[src/rtl/fifo_pkg.sv]
// Shared defaults and helpers for the delayed-FIFO family (fifo_with_delay, fifo_read_adapter).
package fifo_pkg;

    localparam int FIFO_DATA_WIDTH   = 8;
    localparam int FIFO_READ_LATENCY = 4;

    // One entry per in-flight read plus one for the word currently presented downstream.
    function automatic int skid_depth_for(input int read_latency);
        return read_latency + 1;
    endfunction

    function automatic int wrap_inc(input int ptr, input int depth);
        return (ptr == depth - 1) ? 0 : ptr + 1;
    endfunction

endpackage

[src/rtl/read_tag_pipe.sv]
// Valid-only shift register tracking reads issued to the delayed FIFO; the last stage
// marks the edge at which the returning word is on fifo_data_out.
module read_tag_pipe
    import fifo_pkg::*;
#(
    parameter int STAGES = FIFO_READ_LATENCY
) (
    input  logic              clk,
    input  logic              rst,
    input  logic              i_read,
    output logic [STAGES-1:0] o_tags,
    output logic              o_capture
);

    logic [STAGES-1:0] r_tags;

    always_ff @(posedge clk or posedge rst) begin
        if (rst) begin
            r_tags <= '0;
        end else begin
            r_tags[0] <= i_read;
            for (int i = 1; i < STAGES; i++) begin
                r_tags[i] <= r_tags[i-1];
            end
        end
    end

    assign o_tags    = r_tags;
    assign o_capture = r_tags[STAGES-1];

endmodule

[src/rtl/fifo_read_adapter.sv]
// Converts a fixed-latency FIFO read port into a valid/ready stream using read credits
// and a circular skid buffer that absorbs every word already requested.
module fifo_read_adapter
    import fifo_pkg::*;
#(
    parameter int DATA_WIDTH   = FIFO_DATA_WIDTH,
    parameter int READ_LATENCY = FIFO_READ_LATENCY,
    parameter int SKID_DEPTH   = skid_depth_for(READ_LATENCY)
) (
    input  logic                  clk,
    input  logic                  rst,
    input  logic                  fifo_empty,
    input  logic [DATA_WIDTH-1:0] fifo_data_out,
    output logic                  fifo_read_en,
    output logic                  m_valid,
    input  logic                  m_ready,
    output logic [DATA_WIDTH-1:0] m_data,
    output logic [15:0]           words_out
);

    localparam int IW = $clog2(READ_LATENCY + 1) + 1;
    localparam int CW = $clog2(SKID_DEPTH + 1);
    localparam int PW = (SKID_DEPTH > 1) ? $clog2(SKID_DEPTH) : 1;

    logic [READ_LATENCY-1:0] w_tags;
    logic                    w_capture;
    logic                    w_pop;
    logic                    w_credit_ok;
    logic                    w_read_en;
    logic [CW:0]             w_count_nxt;

    logic [IW-1:0]           r_inflight;
    logic [CW-1:0]           r_skid_count;
    logic [PW-1:0]           r_wr_ptr;
    logic [PW-1:0]           r_rd_ptr;
    logic [DATA_WIDTH-1:0]   r_skid [SKID_DEPTH];
    logic [15:0]             r_words_out;

    assign w_pop = (r_skid_count != '0) && m_ready;

    // A word leaving the buffer this cycle frees its credit immediately, which is what
    // lets the loop run at one word per cycle with only READ_LATENCY+1 entries.
    assign w_credit_ok = (int'(r_inflight) + int'(r_skid_count)) < (SKID_DEPTH + int'(w_pop));
    assign w_read_en   = !fifo_empty && w_credit_ok && !rst;

    read_tag_pipe #(
        .STAGES    (READ_LATENCY)
    ) u_tag_pipe (
        .clk       (clk),
        .rst       (rst),
        .i_read    (w_read_en),
        .o_tags    (w_tags),
        .o_capture (w_capture)
    );

    always_ff @(posedge clk or posedge rst) begin
        if (rst) begin
            r_inflight <= '0;
        end else begin
            case ({w_read_en, w_capture})
                2'b10:   r_inflight <= r_inflight + IW'(1);
                2'b01:   r_inflight <= r_inflight - IW'(1);
                default: r_inflight <= r_inflight;
            endcase
        end
    end

    // One bit wider than the counter so an overflow would be visible to the assertion.
    assign w_count_nxt = {1'b0, r_skid_count} + (CW+1)'(w_capture) - (CW+1)'(w_pop);

    always_ff @(posedge clk or posedge rst) begin
        if (rst) begin
            for (int i = 0; i < SKID_DEPTH; i++) begin
                r_skid[i] <= '0;
            end
            r_wr_ptr     <= '0;
            r_rd_ptr     <= '0;
            r_skid_count <= '0;
        end else begin
            if (w_capture) begin
                r_skid[r_wr_ptr] <= fifo_data_out;
                r_wr_ptr         <= PW'(wrap_inc(int'(r_wr_ptr), SKID_DEPTH));
            end
            if (w_pop) begin
                r_rd_ptr <= PW'(wrap_inc(int'(r_rd_ptr), SKID_DEPTH));
            end
            r_skid_count <= w_count_nxt[CW-1:0];
        end
    end

    always_ff @(posedge clk or posedge rst) begin
        if (rst) begin
            r_words_out <= '0;
        end else if (w_pop) begin
            r_words_out <= r_words_out + 16'd1;
        end
    end

    assign fifo_read_en = w_read_en;
    assign m_valid      = (r_skid_count != '0);
    assign m_data       = r_skid[r_rd_ptr];
    assign words_out    = r_words_out;

    a_skid_no_overflow: assert property (@(posedge clk) disable iff (rst)
        w_count_nxt <= (CW+1)'(SKID_DEPTH));

    a_inflight_matches_tags: assert property (@(posedge clk) disable iff (rst)
        int'(r_inflight) == $countones(w_tags));

endmodule
[config.mk]
export PLATFORM = ihp-sg13g2
export DESIGN_NAME = fifo_read_adapter
export DESIGN_NICKNAME = d
export VERILOG_FILES = /design/src/rtl/fifo_pkg.sv /design/src/rtl/read_tag_pipe.sv /design/src/rtl/fifo_read_adapter.sv
export SDC_FILE = /design/constraint.sdc
export NUM_CORES = 1
export LEC_CHECK = 0
export BUFFER_PORTS_ARGS = -buffer_cell sg13g2_buf_2
export CAP_MARGIN = 0
export CORE_ASPECT_RATIO = 1.5
export CORE_UTILIZATION = 57
export CTS_CLUSTER_SIZE = 8
export DETAILED_ROUTE_END_ITERATION = 12
export GPL_TIMING_DRIVEN = 1
export PLACE_DENSITY = 0.8
export SYNTH_ARGS = -nofsm -noshare
export SYNTH_HDL_FRONTEND = slang
export SYNTH_SLANG_ARGS = --single-unit
[constraint.sdc]
create_clock -name clk -period 2.3 [get_ports clk]
set_clock_uncertainty 0.2 [all_clocks]
set_input_delay 0.23 -clock clk [delete_from_list [all_inputs] [get_ports clk]]
set_output_delay 0.23 -clock clk [all_outputs]
set_load 0.01 [all_outputs]
==> flow_summary.ini, run 1 <==
[worst_setup_path]
critPathRequiredTime_ps = 1870
reg2reg_slack_ps = 680
cp.arrival_ps = 1560
r2r_cells = 6
crit_fanout = 6
cp-start-kind = primary input
rr_startpoint = r_skid_count[1]
cp-end-kind = output pin
critical_path_class = primary input to output pin
crit_chain = dlygate4sd3_1 -> buf_2 -> or3_1 -> dlygate4sd3_1 -> a21oi_1 -> buf_2
reg2reg_to = words_out[15]
critPathSlowestCell = dlygate4sd3_1
cp_slowest_stage_delay_ps = 390

[drt]
drt-initial-drc-count = 69
dr.pass1.iters = 6
drcViolationCount = 0
wl_per_cell_um = 26.4
detail-route-antenna-nets = 0
via_per_inst = 5.99
finalWirelength_um = 8880
vias = 2018

[placement]
port_buffers = 37
dp_hpwl_um = 6410
dpl_cell_area_sq_um = 6340
gp_congestion = 0.465

[die]
core_area_sq_um = 10000
io_pins = 38
dieHeight_um = 160
start_util = 0.592
tap_cells = 0
dieArea_sq_um = 19000
rows = 32
die_w_um = 118

[sta]
worst_pin_slew_ps = 556
slew_viol_final = 0
hold_violations = 1
rsz0062_at_grt = no
setup_viol = 0
relSlewSlack = 0.778
drv_fanout = 1
fmax_mhz = 503
period_needed_ps = 1990
min_period_over_period = 0.864
tns_ps = 0
hold_slack_ps = -1.26

[logic_synthesis]
synth_nets = 269
synth_ff_type = dfrbpq_1
synthTopCellsByArea = dfrbpq_1, mux2_1, mux4_1, xnor2_1, a22oi_1
syn_inst = 257
synth-seq-cells = 73
yosysWarnings = 1
yosysUniqueCellTypes = 28
postSynthAreaPerCell_sq_um = 23.2
synth_area_sq_um = 5950
yosysTopAreaCell = dfrbpq_1
yosysTopAreaCellShare = 0.601
ys_seq_area_frac = 0.601

[layout]
area_growth_pct = 16.9
drive_gt1_frac = 0.172
design_area_sq_um = 6950
diodes = 0
nets = 344

[global_route]
grt_pass1_vias = 2210
antenna_found_initial = 0
overflow = 0
grt_usage = 0.0698
grt_max_degree = 17
grt_pass1_wl_um = 14500

[clocking]
clock_sinks = 73
cts-root-buf = buf_4
insertion_delay_ps = 330
postCtsSetupBuffers = 0
cts_buffers = 17
clkTransAtPathRegs_ps = 30
cts_buffer_depth = 2
ctsResizeCount = 0
cts_hold_buf = 11
cts_tree = done
htreeDepth = 4

[power]
vdd_drop_max_v = 0.00301
p_leak_nw = 242
p_total_w = 0.00352
powerDensity_nw_per_um2 = 506

[run_status]
violations = hold timing, fanout limit
outcome = finished, violations left

[min_path]
hold_depth = 0
hold_path.class = flop to flop
holdCritStartpoint = u_tag_pipe.o_tags[0]
hold_end = u_tag_pipe.o_tags[1]

[job]
cap_violations = 0
## flip-flops by register name (all words and copies together), names as in the netlist
name and cells:
r_inflight 4, r_rd_ptr 3, words_out 16, u_tag_pipe.o_tags 4
r_skid_count 3, r_skid 40, r_wr_ptr 3
## stage by stage
step	setup slack, ps	cells	util
CTS	328	337	0.692
global route	228	337	0.692
floorplan	391	257	-
finish	314	337	0.692
detailed placement	627	302	0.632
global placement	655	302	0.632
## where the power goes
| part | internal (W) | switching, W |
|---|---|---|
| registers | 0.00190 | 0.000116 |
| clock network | 0.000532 | 0.000333 |
| logic | 0.000351 | 0.000288 |
| total | 0.00278 | 0.000737 |
## cells in the mapped netlist, drive strengths merged, types with 4 or more instances
cell type,number
xor2,6
dfrbpq,73
o21ai,7
mux2,42
mux4,8
nor3,6
a21oi,4
a22oi,11
nor2,9
buf,8
nand2,15
xnor2,19
and2,6
inv,19
## critical path, delay by kind of cell
| family | cells | cell delay [ps] |
|---|---|---|
| compound gates | 1 | 210 |
| simple gates | 1 | 140 |
| buf+inv | 4 | 970 |
## per-layer routing
layer / up-vias / global-route usage / share of wire / routed length, um
Metal1: 1121 / - / - / -
Metal2: 881 / 0.189 / 0.60 / 5340
Metal3: 16 / 0.100 / 0.39 / 3490
Metal4: 0 / 0 / 0.0062 / 55
Metal5: - / 0 / 0 / 0
## worst max-delay path by stage
stage / start / to / slack [ps]
4_1_cts: fifo_empty / fifo_read_en / 330
3_3_place_gp: m_ready / words_out[15] / 660
2_1_floorplan: rst / r_inflight[0] / 390
5_1_grt: fifo_empty / fifo_read_en / 230
3_5_place_dp: m_ready / words_out[15] / 630
6_report: fifo_empty / fifo_read_en / 310
## cells in the final DEF (no fill, tap or decap), types with 2 or more instances in the layout
cell	Yosys	layout
nor2_1	9	9
and3_1	2	2
nand2b_1	3	3
a21oi_1	4	4
buf_1	8	16
nor2b_1	3	3
nand4_1	2	2
nand3_1	3	3
mux2_1	42	42
nand3b_1	2	2
xnor2_1	19	19
dfrbpq_1	73	73
and2_1	6	6
nor3_1	4	4
xor2_1	6	6
buf_2	0	37
a22oi_1	11	11
buf_8	0	16
inv_1	19	26
or2_1	2	2
nor3_2	2	2
or3_1	2	2
nand2_1	15	15
dlygate4sd3_1	0	11
mux4_1	8	8
o21ai_1	7	7
## cell families (layout without fill, tap and decap cells)
group,after synthesis,in the layout,share of synthesized area
buffers and inverters,27,107,0.0271
xor gates and xnor gates,25,25,0.0610
AOI/OAI and AO/OA,23,23,0.0390
and+or+nand+nor,59,59,0.0927
muxes,50,50,0.179
DFF,73,73,0.601
## area by class of cell
cell class,instances,area (sq um)
timing repair buffer,64,631
clock buffer,17,392
multi-input combinational,157,2210
inverter,19,103
sequential,73,3580
clock inverter,7,38.1
fill,439,3090
No activity file was read; power rests on OpenSTA's default activity.
==> run 2: changes to the inputs <==
- CORE_UTILIZATION: 57 -> 59
- CTS_BUF_LIST: default -> sg13g2_buf_2
- PLACE_DENSITY: 0.8 -> 0.82
==> run 2 against run 1 <==
Effect of this change:
- the run ends with fanout limit unresolved
- via count up 4.9%
- largest cell class unchanged
- combinational power is 0.6% lower
- register-to-register slack got worse by 60 ps
- final cell count grew 0.59%
- global-route usage is 0.35 points higher
- critical path depth unchanged
==> flow_summary.ini, run 2 (same netlist as run 1, synthesis figures left out) <==
[worst_setup_path]
r2r_cells = 6
reg2reg_slack_ps = 620
crit_fanout = 6
cp.arrival_ps = 1580
cp-start-kind = primary input
critical_path_class = primary input to output pin
rr_startpoint = r_skid_count[1]
cp-end-kind = output pin
reg2reg_to = words_out[15]
critPathRequiredTime_ps = 1870

[layout]
area_growth_pct = 13.1
final_cells = 339
drive_gt1_frac = 0.174
fin_util = 0.682
fillerInstances = 436
nets = 346
layout_common_cells = dfrbpq_1, buf_2, mux2_1, inv_1, xnor2_1
largest_register_ffs = 40
diodes = 0
final_common_cell = dfrbpq_1
regMostFlops = r_skid

[drt]
wl_per_cell_um = 26.7
drt-initial-drc-count = 75
vias = 2117
drcViolationCount = 0
wl_metal4_um = 90
finalWirelength_um = 9050
drt-metal2-wl_um = 5590
via_per_inst = 6.24
dr.pass1.iters = 4
metal3_wirelength_um = 3380
detail-route-antenna-nets = 0

[min_path]
holdCritStartpoint = u_tag_pipe.o_tags[1]
hold_depth = 0
hold_path.class = flop to flop
hold_end = u_tag_pipe.o_tags[2]

[clocking]
cts-root-buf = buf_2
clock_sinks = 73
cts_tree = done
clkTransAtPathRegs_ps = 60
htreeDepth = 4
cts_buffer_depth = 2
insertion_delay_ps = 330
cts_buffers = 17

[run_status]
outcome = finished, violations left
violations = fanout limit

[global_route]
antenna_found_initial = 0
overflow = 0
grt_pass1_vias = 2251
grt_usage = 0.0734
grt_max_degree = 17
grt_pass1_wl_um = 14700

[die]
core_area_sq_um = 9870
io_pins = 38
dieArea_sq_um = 18500
start_util = 0.603
die_w_um = 117
rows = 32
tap_cells = 0
dieHeight_um = 158

[sta]
period_needed_ps = 2010
fmax_mhz = 499
tns_ps = 0
min_period_over_period = 0.872
final.setup.worst_slack_ps = 295
relSlewSlack = 0.824
slew_viol_final = 0
drv_fanout = 1
worst_pin_slew_ps = 441
rsz0062_at_grt = no
hold_violations = 0
setup_viol = 0

[placement]
gp_congestion = 0.466
post-place-cells = 304
dp_hpwl_um = 6620
place_ws_ps = 605
port_buffers = 37

[power]
p_leak_nw = 238
powerDensity_nw_per_um2 = 456
vdd_drop_max_v = 0.00263

[job]
cap_violations = 0
run 2: cell count changes in the layout (fill, tap and decap cells not counted):
cell	change
buf_2	+18
buf_8	-16
buf_4	-1
buf_1	+1
run 2: worst max path at each step:
stage | start | end
after detailed placement | m_ready | words_out[15]
after CTS | fifo_empty | fifo_read_en
after global placement | m_ready | words_out[15]
final | fifo_empty | fifo_read_en
after floorplan | rst | r_inflight[0]
after global routing | fifo_empty | fifo_read_en
run 2: where the power goes:
part	switching, W	internal (W)	total [W]
clock	0.000268	0.000153	0.000421
combinational	0.000285	0.000351	0.000635
sequential	0.000121	0.00189	0.00201
run 2: repair_timing:
item / CTS / global route
gates resized for setup: 0 / 0
setup buffers: 0 / 0
hold buffers: 11 / 0
endpoints found under the hold margin: 43 / 0
run 2: per-layer routing:
| layer | track usage | up-vias | share of wire |
|---|---|---|---|
| Metal5 | 0 | - | 0 |
| Metal4 | 0 | 0 | 0.0099 |
| Metal3 | 0.0979 | 24 | 0.37 |
| Metal2 | 0.213 | 974 | 0.62 |
| Metal1 | - | 1119 | - |
run 2: final cells by class:
cell class	count	area, sq um	area share
clock buffer	17	154	0.0229
clock inverter	7	38.1	0.00566
multi-input combinational	157	2210	0.329
inverter	19	103	0.0154
sequential	73	3580	0.531
timing repair buffer	66	648	0.0962
run 2: critical path: stages:
cell           delay (ps)
dlygate4sd3_1         360
buf_2                  80
or3_1                 140
dlygate4sd3_1         380
a21oi_1               230
buf_2                 160
run 2: per-stage QoR:
| step | hold slack (ps) | instance area (sq um) | power [W] |
|---|---|---|---|
| final | 1.01 | 6730 | 0.00307 |
| after global routing | 6.63 | 6730 | 0.00321 |
| after CTS | 1.76 | 6730 | 0.00308 |
| after detailed placement | -14.5 | 6360 | 0.00267 |
| after global placement | -15.0 | 6360 | 0.00265 |
| after floorplan | -16.4 | 5950 | 0.00245 |
